==> config.mk <==
export PLATFORM = asap7
export DESIGN_NAME = addsub_acc_ctrl_flat
export DESIGN_NICKNAME = d
export VERILOG_FILES = /design/src/rtl/addsub_pkg.sv /design/src/rtl/addsub_acc_ctrl_if.sv /design/src/rtl/addsub_flag_gen.sv /design/src/rtl/addsub_acc_ctrl.sv /design/src/flat_wrapper.sv
export SDC_FILE = /design/constraint.sdc
export NUM_CORES = 1
export LEC_CHECK = 0
export BUFFER_PORTS_ARGS = -buffer_cell BUFx2_ASAP7_75t_R
export CAP_MARGIN = 20
export CORE_MARGIN = 1
export CORE_UTILIZATION = 55
export CORNER = BC
export DETAILED_ROUTE_END_ITERATION = 8
export HOLD_SLACK_MARGIN = 15.0
export PLACE_DENSITY = 0.85
export SLEW_MARGIN = 25
export SYNTH_ARGS = -nofsm -noshare
export SYNTH_HDL_FRONTEND = slang
export SYNTH_SLANG_ARGS = --single-unit
==> constraint.sdc <==
# times in ps, capacitances in fF
create_clock -name clk -period 299 [get_ports clk]
set_input_delay 29.9 -clock clk [delete_from_list [all_inputs] [get_ports clk]]
set_output_delay 29.9 -clock clk [all_outputs]
set_load 0.5 [all_outputs]
==> src/rtl/addsub_pkg.sv <==
// Shared encodings for the add/sub accumulator sequencer: command ops, FSM states
// and the bit positions of the result flag vector.
package addsub_pkg;

  localparam logic [1:0] OP_ADD   = 2'b00;
  localparam logic [1:0] OP_SUB   = 2'b01;
  localparam logic [1:0] OP_LOAD  = 2'b10;
  localparam logic [1:0] OP_CLEAR = 2'b11;

  localparam logic [1:0] ST_IDLE   = 2'b00;
  localparam logic [1:0] ST_SETTLE = 2'b01;
  localparam logic [1:0] ST_HOLD   = 2'b10;

  localparam int FLAG_C = 0;
  localparam int FLAG_Z = 1;
  localparam int FLAG_N = 2;
  localparam int FLAG_V = 3;
  localparam int FLAG_W = 4;

  typedef logic [FLAG_W-1:0] flags_t;

  function automatic logic is_arith(input logic [1:0] op);
    return (op == OP_ADD) || (op == OP_SUB);
  endfunction

endpackage

==> src/rtl/addsub_acc_ctrl_if.sv <==
// Bus bundle for the accumulator sequencer: command handshake, result handshake
// and the side-channel to the external ripple-carry adder.
interface addsub_acc_ctrl_if #(
  parameter int WIDTH = 8
);
  logic             cmd_valid;
  logic             cmd_ready;
  logic [1:0]       cmd_op;
  logic [WIDTH-1:0] cmd_data;

  logic [WIDTH-1:0] add_x;
  logic [WIDTH-1:0] add_y;
  logic             add_cin;
  logic [WIDTH-1:0] add_sum;
  logic             add_cout;

  logic             res_valid;
  logic             res_ready;
  logic [WIDTH-1:0] res_data;
  logic             res_c;
  logic             res_z;
  logic             res_n;
  logic             res_v;

  // slave is the sequencer itself; master is the environment (commander, adder, sink)
  modport slave (
    input  cmd_valid, cmd_op, cmd_data, add_sum, add_cout, res_ready,
    output cmd_ready, add_x, add_y, add_cin,
           res_valid, res_data, res_c, res_z, res_n, res_v
  );

  modport master (
    output cmd_valid, cmd_op, cmd_data, add_sum, add_cout, res_ready,
    input  cmd_ready, add_x, add_y, add_cin,
           res_valid, res_data, res_c, res_z, res_n, res_v
  );

endinterface

==> src/rtl/addsub_flag_gen.sv <==
// Combinational result select and C/Z/N/V flag generation for one completed command.
module addsub_flag_gen
  import addsub_pkg::*;
#(
  parameter int WIDTH = 8
) (
  input  logic [1:0]       op_i,
  input  logic [WIDTH-1:0] sum_i,
  input  logic             cout_i,
  input  logic [WIDTH-1:0] x_i,
  input  logic [WIDTH-1:0] yeff_i,
  output logic [WIDTH-1:0] res_o,
  output flags_t           flags_o
);

  always_comb begin
    res_o   = '0;
    flags_o = '0;
    if (is_arith(op_i)) begin
      res_o           = sum_i;
      flags_o[FLAG_C] = cout_i;
      flags_o[FLAG_V] = (x_i[WIDTH-1] == yeff_i[WIDTH-1]) &&
                        (sum_i[WIDTH-1] != x_i[WIDTH-1]);
    end else if (op_i == OP_LOAD) begin
      // Cin is 0 for LOAD, so the effective Y is the latched operand unchanged
      res_o = yeff_i;
    end
    flags_o[FLAG_Z] = (res_o == '0);
    flags_o[FLAG_N] = res_o[WIDTH-1];
  end

endmodule

==> src/rtl/addsub_acc_ctrl.sv <==
// Command sequencer around an external combinational adder/subtractor: holds the
// adder inputs for SETTLE_CYCLES, captures SUM into the accumulator, presents flags.
//   state     | meaning
//   ST_IDLE   | ready for a command
//   ST_SETTLE | adder inputs held, settle counter running down
//   ST_HOLD   | result presented until res_ready
module addsub_acc_ctrl
  import addsub_pkg::*;
#(
  parameter int WIDTH         = 8,
  parameter int SETTLE_CYCLES = 1
) (
  input  logic                clk,
  input  logic                rst,
  addsub_acc_ctrl_if.slave    bus,
  output logic [7:0]          op_count_o
);

  localparam logic [3:0] CNT_LOAD = 4'(SETTLE_CYCLES - 1);

  logic [1:0]       state_q, state_d;
  logic [WIDTH-1:0] acc_q, acc_d;
  logic [WIDTH-1:0] op_reg_q, op_reg_d;
  logic             sub_q, sub_d;
  logic [1:0]       op_q, op_d;
  logic [3:0]       cnt_q, cnt_d;
  flags_t           flags_q, flags_d;
  logic [7:0]       op_count_q, op_count_d;

  logic [WIDTH-1:0] yeff;
  logic [WIDTH-1:0] res_w;
  flags_t           flags_w;

  assign yeff = op_reg_q ^ {WIDTH{sub_q}};

  addsub_flag_gen #(
    .WIDTH (WIDTH)
  ) u_flag_gen (
    .op_i    (op_q),
    .sum_i   (bus.add_sum),
    .cout_i  (bus.add_cout),
    .x_i     (acc_q),
    .yeff_i  (yeff),
    .res_o   (res_w),
    .flags_o (flags_w)
  );

  always_comb begin
    state_d    = state_q;
    acc_d      = acc_q;
    op_reg_d   = op_reg_q;
    sub_d      = sub_q;
    op_d       = op_q;
    cnt_d      = cnt_q;
    flags_d    = flags_q;
    op_count_d = op_count_q;
    case (state_q)
      ST_IDLE: begin
        if (bus.cmd_valid) begin
          op_reg_d = bus.cmd_data;
          sub_d    = (bus.cmd_op == OP_SUB);
          op_d     = bus.cmd_op;
          cnt_d    = CNT_LOAD;
          state_d  = ST_SETTLE;
        end
      end
      ST_SETTLE: begin
        // add_sum is only trusted on the final settle edge
        if (cnt_q == 4'd0) begin
          acc_d   = res_w;
          flags_d = flags_w;
          state_d = ST_HOLD;
        end else begin
          cnt_d = cnt_q - 4'd1;
        end
      end
      ST_HOLD: begin
        if (bus.res_ready) begin
          op_count_d = op_count_q + 8'd1;
          state_d    = ST_IDLE;
        end
      end
      default: state_d = ST_IDLE;
    endcase
  end

  always_ff @(posedge clk) begin
    if (rst) begin
      state_q    <= ST_IDLE;
      acc_q      <= '0;
      op_reg_q   <= '0;
      sub_q      <= 1'b0;
      op_q       <= OP_ADD;
      cnt_q      <= '0;
      flags_q    <= '0;
      op_count_q <= '0;
    end else begin
      state_q    <= state_d;
      acc_q      <= acc_d;
      op_reg_q   <= op_reg_d;
      sub_q      <= sub_d;
      op_q       <= op_d;
      cnt_q      <= cnt_d;
      flags_q    <= flags_d;
      op_count_q <= op_count_d;
    end
  end

  assign bus.cmd_ready = (state_q == ST_IDLE);
  assign bus.res_valid = (state_q == ST_HOLD);
  assign bus.add_x     = acc_q;
  assign bus.add_y     = op_reg_q;
  assign bus.add_cin   = sub_q;
  assign bus.res_data  = acc_q;
  assign bus.res_c     = flags_q[FLAG_C];
  assign bus.res_z     = flags_q[FLAG_Z];
  assign bus.res_n     = flags_q[FLAG_N];
  assign bus.res_v     = flags_q[FLAG_V];
  assign op_count_o    = op_count_q;

endmodule

==> src/flat_wrapper.sv <==
// flat-port wrapper written by rule: the top's interface ports become plain ports
module addsub_acc_ctrl_flat import addsub_pkg::*;
#(
  parameter int WIDTH         = 8,
  parameter int SETTLE_CYCLES = 1
)
  (clk, rst, op_count_o, bus_cmd_valid, bus_cmd_op, bus_cmd_data, bus_add_sum, bus_add_cout, bus_res_ready, bus_cmd_ready, bus_add_x, bus_add_y, bus_add_cin, bus_res_valid, bus_res_data, bus_res_c, bus_res_z, bus_res_n, bus_res_v);
  addsub_acc_ctrl_if #(.WIDTH(WIDTH)) bus_i ();
  input  logic clk;
  input  logic rst;
  output logic [7:0] op_count_o;
  input wire logic [$bits(bus_i.cmd_valid)-1:0] bus_cmd_valid;
  input wire logic [$bits(bus_i.cmd_op)-1:0] bus_cmd_op;
  input wire logic [$bits(bus_i.cmd_data)-1:0] bus_cmd_data;
  input wire logic [$bits(bus_i.add_sum)-1:0] bus_add_sum;
  input wire logic [$bits(bus_i.add_cout)-1:0] bus_add_cout;
  input wire logic [$bits(bus_i.res_ready)-1:0] bus_res_ready;
  output wire logic [$bits(bus_i.cmd_ready)-1:0] bus_cmd_ready;
  output wire logic [$bits(bus_i.add_x)-1:0] bus_add_x;
  output wire logic [$bits(bus_i.add_y)-1:0] bus_add_y;
  output wire logic [$bits(bus_i.add_cin)-1:0] bus_add_cin;
  output wire logic [$bits(bus_i.res_valid)-1:0] bus_res_valid;
  output wire logic [$bits(bus_i.res_data)-1:0] bus_res_data;
  output wire logic [$bits(bus_i.res_c)-1:0] bus_res_c;
  output wire logic [$bits(bus_i.res_z)-1:0] bus_res_z;
  output wire logic [$bits(bus_i.res_n)-1:0] bus_res_n;
  output wire logic [$bits(bus_i.res_v)-1:0] bus_res_v;
  assign bus_i.cmd_valid = bus_cmd_valid;
  assign bus_i.cmd_op = bus_cmd_op;
  assign bus_i.cmd_data = bus_cmd_data;
  assign bus_i.add_sum = bus_add_sum;
  assign bus_i.add_cout = bus_add_cout;
  assign bus_i.res_ready = bus_res_ready;
  assign bus_cmd_ready = bus_i.cmd_ready;
  assign bus_add_x = bus_i.add_x;
  assign bus_add_y = bus_i.add_y;
  assign bus_add_cin = bus_i.add_cin;
  assign bus_res_valid = bus_i.res_valid;
  assign bus_res_data = bus_i.res_data;
  assign bus_res_c = bus_i.res_c;
  assign bus_res_z = bus_i.res_z;
  assign bus_res_n = bus_i.res_n;
  assign bus_res_v = bus_i.res_v;
  addsub_acc_ctrl #(.WIDTH(WIDTH), .SETTLE_CYCLES(SETTLE_CYCLES)) u_core (.clk(clk), .rst(rst), .bus(bus_i), .op_count_o(op_count_o));
endmodule
## Word level (Yosys, flattened, before mapping)

Index checks and enable logic that the tools add are counted.

| storage, ports and cells | value |
|---|---|
| bits of input ports | 23 |
| logic and storage cells | 45 |
| memories kept | 0 |
| bits in read-only memories | 0 |
| flip-flop bits (word level) | 37 |
| bits in latches | 0 |
| memory bits (writable) | 0 |

| operators by class | value |
|---|---|
| equal/unequal tests | 11 |
| bitwise logic cells | 1 |
| add/subtract/negate cells | 2 |
| $mul | 0 |
| div/mod/pow operators | 0 |
| shift operators | 0 |
| mux-type cells | 11 |
| magnitude comparators | 0 |
| reduce and logical (&&, ||, !) cells | 12 |

Operator list:

| cell | number |
|---|---|
| 8-bit 2-to-1 mux | 2 |
| 8-bit by 1-bit adder with 8-bit output, second input constant | 1 |
| 8-bit zero test | 1 |
| 4-bit 2-to-1 mux | 2 |
| 4-bit case mux with 2 select lines | 1 |
| 8-bit XOR | 1 |
| 2-bit by 1-bit equality test with 1-bit output, second input constant | 3 |
| 2-bit 2-to-1 mux | 3 |
| 2-bit != test, second input constant | 3 |
| 2-bit case mux with 3 select lines | 1 |
| 2-bit AND reduction | 3 |
| 3-bit AND reduction | 2 |
| 2-bit equality test, second input constant | 2 |
| 2-bit zero test | 2 |
| 4-bit zero test | 1 |
| 4-bit by 1-bit subtractor with 4-bit output, second input constant | 1 |
| 1-bit 2-to-1 mux | 2 |
| 2-bit by 1-bit != test with 1-bit output, second input constant | 1 |
| 2-bit nonzero test | 1 |
| 1-bit equality test | 1 |
| 1-bit logical AND | 1 |
| 1-bit logical OR | 1 |
| 1-bit != test | 1 |

## Longest topological paths before layout

Gate-level depths: netlist of run 1.

| depth | value |
|---|---|
| depth after elaboration | 4 |
| gate-level depth with buffers | 7 |
| mapped depth without buffers | 4 |

## Cells and area by module

Synthesis of run 1 repeated with hierarchy kept, for this count alone.

| unflattened totals | value |
|---|---|
| cell total of the unflattened synthesis | 235 |
| area, all modules | 29.043 sq um |

By module, submodules not included:

| module | area an instance (sq um) | times used | sequential area each (sq um) | cells each |
|---|---|---|---|---|
| addsub_acc_ctrl | 26.142 | 1 | 10.789 | 208 |
| addsub_flag_gen | 2.901 | 1 | 0.000 | 27 |

## Worst setup path after synthesis of run 1

OpenSTA, ideal clock, no wires.

| timing path | value |
|---|---|
| kind | reg2reg |
| start | reg u_core.cnt_q[0] |
| end | reg u_core.flags_q[1] |
| stages on the path, launching flop included | 6 |
| arrival | 157.1 ps |
| clock period less this slack | 172.4 ps |
| setup slack | 126.6 ps |
| library setup time | 15.4 ps |
| path through | DFFHQNx1 AND4x2 AND3x1 BUFx6f AND4x1 AO33x2 |

| on the way | value |
|---|---|
| cells in the longest elaborated chain, start to end | 2 |

Ends and longest elaborated chain:

| element | RTL line | RTL |
|---|---|---|
| start: declaration | addsub_acc_ctrl.sv:26 | `logic [3:0] cnt_q, cnt_d;` |
| start signal: assignment | addsub_acc_ctrl.sv:103 | `cnt_q <= cnt_d;` |
| 4-bit zero test | addsub_acc_ctrl.sv:69 | `if (cnt_q == 4'd0) begin` |
| 2-bit AND reduction (no line) | - |  |
| end signal: assignment | addsub_acc_ctrl.sv:104 | `flags_q <= flags_d;` |
| end: declaration | addsub_acc_ctrl.sv:27 | `flags_t flags_q, flags_d;` |

No other way between the ends.
A chain may end at the register's enable or synchronous reset.

## Final worst setup path of run 1

| timing path | value |
|---|---|
| start | reg u_core.state_q[0] |
| end | reg u_core.flags_q[1] |

| on the way | value |
|---|---|
| cells in the longest elaborated chain, start to end | 2 |

Ends and longest elaborated chain:

| element | RTL line | RTL |
|---|---|---|
| start: declaration | addsub_acc_ctrl.sv:21 | `logic [1:0] state_q, state_d;` |
| start signal: assignment | addsub_acc_ctrl.sv:98 | `state_q <= state_d;` |
| 2-bit by 1-bit equality test with 1-bit output | addsub_acc_ctrl.sv:57 | `case (state_q)` |
| 2-bit AND reduction (no line) | - |  |

No other way between the ends.

==> impl_metrics.csv, run 1 <==
group,metric,value,unit
die,pin_count,62,
layout,synthToLayoutAreaGrowth,17.6,%
critical_path,setup.worst_path.start,"u_core.state_q[0]",
logic_synthesis,synth_top_area_share,36.8,%
logic_synthesis,ys_ff_latch,36,
route,drtIter0Drc,81,
clock_network,clkSinkCount,36,
critical_path,required,329,ps
clock_network,insertion_delay,38,ps
route,dr.pass1.iters,3,
logic_synthesis,avgSynthCellArea,0.129,um^2
critical_path,cp_cell_sequence,"INVx6 > AND3x1 > AND4x1 > AO33x2",
clock_network,clkTransAtPathRegs,24,ps
critical_path,r2r_end,"u_core.flags_q[1]",
clock_network,hold_buffers,5,
logic_synthesis,synth_top_area_cell,"DFFHQNx1",
route,vias,2055,
clock_network,root_buffer,"BUFx2",
logic_synthesis,yosysSeqAreaShare,36.8,%
timing,fin_setup_tns,0,ps
die,core_area,50.0,um^2
critical_path,ff2ff_path_depth,4,
timing,drv_slew,0,
clock_network,cts_made_buffers,5,
route,wl_per_cell,1.52,um
timing,setup_viol,0,
timing,clock_skew,2.91,ps
placed_design,numPortBuffers,61,
outcome,status,"finished clean",
critical_path,cp-endpoint,"u_core.flags_q[1]",
logic_synthesis,netlist_area,28.5,um^2
global_route,grt_pass1_wl,799,um
global_route,grt_pass1_vias,1891,
flow_run,maxCapViolCount,0,
power_and_ir_drop,power_density,11600,mW/mm^2
placed_design,place.gp.congestion,0.518,
critical_path,path_class,"reg2reg",
route,antenna_left,0,
global_route,overflow,0,
clock_network,postCtsSetupRepairBufs,0,
layout,diodes,0,
route,drc,0,
logic_synthesis,netlist_top_cells_area,"DFFHQNx1, OA211x2, NAND2x1, INVx1, OA31x2",
logic_synthesis,ys_warn_count,1,
critical_path,cp-end-kind,"register",
logic_synthesis,synth_nets,245,
timing,rsz0062_at_grt,"no",
route,routed_wl,496,um
critical_path,max_stage_delay,69,ps
critical_path,arrival,239,ps
die,die_x,9.20,um
die,num_rows,26,
clock_network,htree_num_levels,2,
critical_path,cp_max_fo,18,
placed_design,place_hpwl,378,um
timing,tightest_slew,136,ps
clock_network,clock_path_buffers,2,
die,die_h,9.20,um
timing,post-route-period-util,69.9,%
power_and_ir_drop,ir_drop,3.01,mV
hold_path,min_path_type,"in2reg",
logic_synthesis,synthDistinctLibCells,33,
logic_synthesis,netlist_instances,222,
global_route,grt_usage,7.29,%
critical_path,start_kind,"register",
timing,post-route-min-period,209,ps
critical_path,cp_top_family,"simple AND/OR/NAND/NOR gates",
clock_network,cts_resized,0,
die,die_area,84.7,um^2
timing,finalHoldViolCount,0,
die,start_util,57.1,%
layout,layout-drive-gt1-share,50.5,%
critical_path,rr_startpoint,"u_core.state_q[0]",
global_route,grt_max_degree,32,
layout,layout.nets,298,
route,vias_per_cell,6.28,
layout,utilization,67.1,%
power_and_ir_drop,leakage,20.8,nW
critical_path,reg2reg_slack,90,ps
critical_path,critical_path_depth,4,
clock_network,cts_tree,"built",
timing,fmax,4790,MHz
timing,slew_headroom,57.4,%
critical_path,cpMaxStageDelayCell,"DFFHQNx1",
critical_path,path_buf_inv,1,
## routing by layer
metal	global-route usage (%)	up-vias	wire, um
M1	-	836	-
M2	15.5	1040	191
M3	13.2	143	225
M4	2.95	36	52
M5	4.32	0	26
M6	0	0	0
M7	0	-	0
## where the power goes
group,total [mW],leakage (nW),internal (mW),switching (mW)
clock network,0.0973,0.391,0.0386,0.0586
registers,0.206,5.87,0.194,0.0121
logic,0.0852,14.5,0.0493,0.0358
## state kept, by name, indices dropped and copies added, names as in the netlist
register	cells
u_core.cnt_q	4
u_core.bus.add_y	8
u_core.op_count_o	8
u_core.bus.add_x	7
u_core.bus.add_cin	1
u_core.state_q	2
u_core.op_q	2
u_core.flags_q	4
## cell usage after synthesis
cell type / number
DFFHQNx1: 36
INVx1: 36
NAND2x1: 20
OA211x2: 19
AND3x1: 17
BUFx2: 16
OR2x2: 11
XNOR2x2: 8
OA31x2: 7
AND2x2: 6
OA21x2: 6
OR3x1: 4
AND5x1: 3
BUFx6f: 3
OR4x1: 3
AO21x1: 2
AOI211x1: 2
AOI21x1: 2
BUFx3: 2
NAND3x1: 2
NOR2x1: 2
OAI21x1: 2
OR4x2: 2
OR5x1: 2
AND4x1: 1
AND4x2: 1
AO31x2: 1
AO33x2: 1
BUFx12f: 1
INVx2: 1
INVx6: 1
NOR3x1: 1
XNOR2x1: 1
## worst min path at each step
stage                                   start                  end  slack [ps]  cells after the start
final                          bus_add_sum[3]  u_core.bus.add_x[3]          23                      4
after global routing            bus_cmd_op[1]       u_core.op_q[1]          21                      3
after CTS                       bus_cmd_op[0]   u_core.bus.add_cin          15                      3
after detailed placement  u_core.bus.add_x[6]  u_core.bus.add_x[6]          40                      1
after global placement    u_core.bus.add_x[6]  u_core.bus.add_x[6]          41                      1
after floorplan           u_core.bus.add_x[3]  u_core.bus.add_x[3]          39                      1
## placed cells by master (no fill, tap or decap), types with 3 or more instances in the layout
cell type  Yosys  final
OA31x2         7      7
OA211x2       19     19
INVx1         36     36
DFFHQNx1      36     36
AND2x2         6      6
AND5x1         3      3
OR2x2         11     11
OA21x2         6      6
AND3x1        17     17
XNOR2x2        8      8
BUFx2         16     73
OR4x1          3      3
NAND2x1       20     20
OR3x1          4      4
## worst register-to-register path: cells and delay by family, from the launching register on
kind / cells / stage delay (ps)
flip-flops: 1 / 69
AND/OR/NAND/NOR: 2 / 93
buffers and inverters: 1 / 17
AO/OA/AOI/OAI: 1 / 21
## through the flow
step | worst slack [ps] | instance area (um^2) | hold slack, ps | std cells | total power [mW]
5_1_grt | 81.6 | 33.6 | 21.4 | 327 | 0.398
3_3_place_gp | 93.1 | 32.5 | 41.4 | 313 | 0.296
2_1_floorplan | 127 | 28.5 | 39.1 | 222 | 0.281
3_5_place_dp | 90.1 | 32.5 | 40.5 | 313 | 0.297
4_1_cts | 91.0 | 33.4 | 15.4 | 325 | 0.390
6_report | 90.1 | 33.6 | 23.2 | 327 | 0.388
## final cells by class
type                       instances  area (um^2)
sequential                        36         10.5
tap                               52         1.52
timing repair buffer              68         4.96
fill                             278         16.5
multi-input combinational        126         14.3
inverter                          38         1.75
clock buffer                       7        0.598
## cell families after synthesis
kind of cell / after synthesis / synth area share (%)
buffers and inverters: 60 / 13.3
DFF: 36 / 36.8
xor gates and xnor gates: 9 / 5.11
AOI/OAI and AO/OA: 42 / 20.1
and+or+nand+nor: 75 / 24.8
No activity file was read; power rests on OpenSTA's default activity.
==> run 2, diff against run 1 <==
--- a/config.mk
+++ b/config.mk
@@ -8,11 +8,11 @@
 export BUFFER_PORTS_ARGS = -buffer_cell BUFx2_ASAP7_75t_R
 export CAP_MARGIN = 20
 export CORE_MARGIN = 1
-export CORE_UTILIZATION = 55
+export CORE_UTILIZATION = 53
 export CORNER = BC
 export DETAILED_ROUTE_END_ITERATION = 8
 export HOLD_SLACK_MARGIN = 15.0
-export PLACE_DENSITY = 0.85
+export PLACE_DENSITY = 0.82
 export SLEW_MARGIN = 25
 export SYNTH_ARGS = -nofsm -noshare
 export SYNTH_HDL_FRONTEND = slang
==> constraint.sdc (replaced) <==
# times in ps, capacitances in fF
create_clock -name clk -period 210 [get_ports clk]
set_input_delay 21 -clock clk [delete_from_list [all_inputs] [get_ports clk]]
set_output_delay 21 -clock clk [all_outputs]
set_load 0.5 [all_outputs]
==> impl_metrics.csv, run 2 (synthesis gave the netlist of run 1 again) <==
group,metric,value,unit
route,wl_m2,205,um
power_and_ir_drop,totalPowerFinal,0.689,mW
global_route,grt_pass1_vias,1998,
clock_network,cts_made_buffers,5,
die,pin_count,62,
power_and_ir_drop,p_comb_share,20.1,%
layout,diodes,0,
route,dr.max_layer_used,"M5",
power_and_ir_drop,power_density,19200,mW/mm^2
layout,layout-drive-gt1-share,54.1,%
route,dr.pass1.iters,3,
timing,post-route-period-util,87.7,%
critical_path,path_buf_inv,1,
timing,finalHoldViolCount,0,
critical_path,arrival,216,ps
outcome,status,"finished clean",
power_and_ir_drop,p_sw,0.165,mW
layout,final_common_cell,"BUFx2",
route,wl_m3,239,um
die,die_x,9.34,um
clock_network,root_buffer,"BUFx2",
clock_network,postCtsSetupRepairBufs,0,
power_and_ir_drop,ir_drop,6.62,mV
critical_path,cp_top_family,"simple AND/OR/NAND/NOR gates",
clock_network,clkTransAtPathRegs,27,ps
die,die_h,9.34,um
placed_design,dp_worst_setup_slack,27.0,ps
timing,fmax,5430,MHz
route,drtIter0Drc,59,
timing,rsz0062_at_grt,"no",
clock_network,hold_buffers,10,
layout,layout.nets,318,
hold_path,min_path_type,"in2reg",
clock_network,clkSinkCount,36,
critical_path,cpMaxStageDelayCell,"DFFHQNx1",
global_route,grt_pass1_wl,851,um
critical_path,max_stage_delay,50,ps
timing,clock_skew,3.55,ps
layout,ff_latch_area,10.5,um^2
timing,fin_setup_tns,0,ps
power_and_ir_drop,p_int,0.524,mW
timing,slew_headroom,77.8,%
route,routed_wl,530,um
power_and_ir_drop,leakage,22.9,nW
critical_path,cp_max_fo,7,
timing,post-route-min-period,184,ps
timing,tightest_slew,70.9,ps
layout,fill_cells,248,
critical_path,start_kind,"register",
layout,final_area,35.9,um^2
route,vias,2133,
clock_network,clock_path_buffers,2,
clock_network,insertion_delay,39,ps
route,drc,0,
die,core_area,51.2,um^2
layout,layout_common_cells,"BUFx2, INVx1, DFFHQNx1",
clock_network,htree_num_levels,2,
power_and_ir_drop,p_sw_share,24.0,%
timing,holdWs,17.1,ps
route,vias_per_cell,6.13,
placed_design,placed_area,33.3,um^2
route,antenna_left,0,
placed_design,place.gp.congestion,0.516,
clock_network,cts_tree,"built",
timing,drv_slew,0,
global_route,grt_usage,7.51,%
clock_network,cts_resized,0,
flow_run,maxCapViolCount,0,
power_and_ir_drop,p_seq_share,41.6,%
critical_path,cp-end-kind,"register",
placed_design,numPortBuffers,61,
route,m4_length,54,um
die,start_util,55.8,%
route,wl_per_cell,1.52,um
power_and_ir_drop,clkPwrFrac,38.2,%
global_route,grt_max_degree,17,
timing,setup_ws,25.9,ps
global_route,overflow,0,
die,num_rows,26,
layout,synthToLayoutAreaGrowth,25.8,%
placed_design,place_hpwl,399,um
critical_path,path_class,"reg2reg",
critical_path,cp_cell_sequence,"AND4x2 > AND3x1 > BUFx3 > OA211x2 > OA21x2",
timing,setup_viol,0,
die,die_area,87.2,um^2
layout,multi_input_area,14.3,um^2
critical_path,required,242,ps
run 2: metal layers:
metal	vias up	track usage (%)
M6	0	0
M5	0	3.67
M7	-	0
M2	1097	16.6
M3	124	13.8
M1	877	-
M4	35	2.91
run 2: worst paths after layout:
path | end | slack [ps] | startpoint | cells after the start
max | u_core.flags_q[3] | 26 | u_core.cnt_q[0] | 5
min | u_core.bus.add_y[4] | 17 | bus_cmd_data[4] | 3
max reg2reg | u_core.flags_q[3] | 26 | u_core.cnt_q[0] | 5
min reg2reg | u_core.bus.add_x[6] | 42 | u_core.bus.add_x[6] | 1
run 2: area by class of cell:
type                    count  area share (%)
well taps                  52            4.22
inverters                  38            4.87
clock buffers               8            3.77
repair buffers             88            18.2
multi-input cells         126            39.7
flip-flops and latches     36            29.2
run 2: tightest hold or removal path: cells and delay by family:
kind / cells / cell delay [ps]
AO/OA/AOI/OAI: 1 / 23
AND/OR/NAND/NOR: 1 / 15
buffers and inverters: 1 / 11
run 2: power groups by stage:
stage | sequential (mW) | combinational, mW | clock (mW)
detailed placement | 0.297 | 0.131 | 0
global route | 0.288 | 0.145 | 0.273
finish | 0.287 | 0.139 | 0.263
floorplan | 0.294 | 0.106 | 0
CTS | 0.287 | 0.136 | 0.265
global placement | 0.297 | 0.130 | 0
run 2: stage by stage:
| step | utilization (%) | std cells |
|---|---|---|
| floorplan | - | 222 |
| global placement | 65.0 | 322 |
| detailed placement | 65.0 | 322 |
| CTS | 69.1 | 340 |
| global route | 70.2 | 348 |
| finish | 70.2 | 348 |
==> run 3, diff against run 2 <==
--- a/config.mk
+++ b/config.mk
@@ -6,9 +6,10 @@
 export NUM_CORES = 1
 export LEC_CHECK = 0
 export BUFFER_PORTS_ARGS = -buffer_cell BUFx2_ASAP7_75t_R
-export CAP_MARGIN = 20
+export CELL_PAD_IN_SITES_DETAIL_PLACEMENT = 1
+export CELL_PAD_IN_SITES_GLOBAL_PLACEMENT = 2
 export CORE_MARGIN = 1
-export CORE_UTILIZATION = 53
+export CORE_UTILIZATION = 33
 export CORNER = BC
 export DETAILED_ROUTE_END_ITERATION = 8
 export HOLD_SLACK_MARGIN = 15.0
==> impl_metrics.csv, run 3 (synthesis gave the netlist of run 1 again) <==
group,metric,value,unit
critical_path,critical_path_depth,4,
die,pin_count,62,
critical_path,setup.worst_path.start,"u_core.state_q[1]",
global_route,grt_usage,5.83,%
critical_path,cp-endpoint,"bus_res_valid",
placed_design,numPortBuffers,61,
die,die_area,128,um^2
die,die_x,11.3,um
timing,post-route-period-util,88.5,%
critical_path,cp_cell_sequence,"INVx1 > BUFx3 > AND2x2 > BUFx2",
outcome,status,"finished clean",
critical_path,reg2reg_slack,29,ps
global_route,overflow,0,
clock_network,cts_tree,"built",
clock_network,root_buffer,"BUFx2",
power_and_ir_drop,totalPowerFinal,0.633,mW
critical_path,cpMaxStageDelayCell,"DFFHQNx1",
route,drtIter0Drc,59,
clock_network,postCtsSetupRepairBufs,0,
critical_path,max_stage_delay,60,ps
die,start_util,33.7,%
die,num_rows,34,
timing,tightest_slew,71.0,ps
global_route,grt_pass1_wl,951,um
die,die_h,11.3,um
flow_run,maxCapViolCount,0,
route,drc,0,
critical_path,start_kind,"register",
critical_path,ff2ff_path_depth,4,
critical_path,cp_max_fo,8,
clock_network,cts_made_buffers,5,
layout,layout.nets,319,
timing,rsz0062_at_grt,"no",
critical_path,required,189,ps
timing,fmax,5380,MHz
timing,finalHoldViolCount,0,
timing,clock_skew,4.07,ps
power_and_ir_drop,ir_drop,3.89,mV
critical_path,rr_startpoint,"u_core.bus.add_cin",
power_and_ir_drop,power_density,17500,mW/mm^2
layout,diodes,0,
placed_design,place.gp.congestion,0.533,
clock_network,insertion_delay,41,ps
die,core_area,84.8,um^2
layout,layout-drive-gt1-share,54.2,%
layout,final_common_cell,"BUFx2",
route,routed_wl,571,um
clock_network,clkTransAtPathRegs,29,ps
timing,post-route-min-period,186,ps
timing,drv_slew,0,
layout,synthToLayoutAreaGrowth,26.7,%
critical_path,path_class,"reg2out",
timing,setup_viol,0,
critical_path,cp-end-kind,"primary output",
clock_network,clkSinkCount,36,
timing,fin_setup_tns,0,ps
route,vias,2092,
critical_path,arrival,165,ps
timing,slew_headroom,77.8,%
critical_path,cp_top_family,"flip-flops",
clock_network,clock_path_buffers,2,
layout,layout_common_cells,"BUFx2, INVx1, DFFHQNx1",
global_route,grt_pass1_vias,2153,
critical_path,r2r_end,"u_core.flags_q[1]",
route,vias_per_cell,5.73,
critical_path,path_buf_inv,3,
clock_network,htree_num_levels,2,
route,wl_per_cell,1.56,um
layout,fill_cells,567,
placed_design,place_hpwl,455,um
route,antenna_left,0,
global_route,grt_max_degree,19,
hold_path,min_path_type,"in2reg",
power_and_ir_drop,leakage,22.6,nW
route,dr.pass1.iters,4,
==> run 3: final cells by class <==
class	instances	area [um^2]	area share, %
Tap cell	68	1.98	5.48
Multi-Input combinational cell	126	14.3	39.4
Inverter	38	1.75	4.84
Sequential cell	36	10.5	29.0
Clock inverter	2	0.190	0.524
Timing Repair Buffer	89	6.68	18.5
Clock buffer	6	0.802	2.22
==> run 3: worst min-delay path by stage <==
stage	start	to	cells after the start
detailed placement	rst	u_core.cnt_q[1]	2
floorplan	bus_cmd_op[1]	u_core.op_q[1]	1
CTS	bus_cmd_op[0]	u_core.bus.add_cin	4
finish	rst	u_core.cnt_q[1]	4
global placement	rst	u_core.cnt_q[0]	2
global route	bus_cmd_op[1]	u_core.bus.add_cin	5
==> run 3: layer usage <==
layer / track usage [%] / routed length, um / vias up
M1: - / - / 879
M2: 12.6 / 235 / 1092
M3: 11.0 / 257 / 86
M4: 2.58 / 45 / 35
M5: 2.48 / 32 / 0
M6: 0 / 0 / 0
M7: 0 / 0 / -
==> run 3: tightest hold or removal path: stages <==
cell,delay [ps]
BUFx2,10
BUFx2,13
BUFx2,19
AOI21x1,7
==> run 3: stage by stage <==
stage / hold WS (ps) / util [%] / std cells / area (um^2) / setup WS [ps]
floorplan: 32.1 / - / 222 / 28.5 / 37.6
global placement: 38.6 / 39.9 / 338 / 33.8 / 31.6
detailed placement: 38.4 / 39.9 / 338 / 33.8 / 29.0
CTS: 15.4 / 42.6 / 364 / 36.1 / 21.9
global route: 16.6 / 42.7 / 365 / 36.2 / 15.6
finish: 16.8 / 42.7 / 365 / 36.2 / 24.2
==> run 3: repair_timing <==
action	in CTS	in global routing
hold endpoints to repair	20	1
hold buffers	18	1
gates resized for setup	0	0
==> run 3: report_power, final <==
| group | total, mW | internal (mW) | switching (mW) |
|---|---|---|---|
| Clock | 0.206 | 0.103 | 0.103 |
| Combinational | 0.139 | 0.0786 | 0.0600 |
| Sequential | 0.288 | 0.276 | 0.0115 |
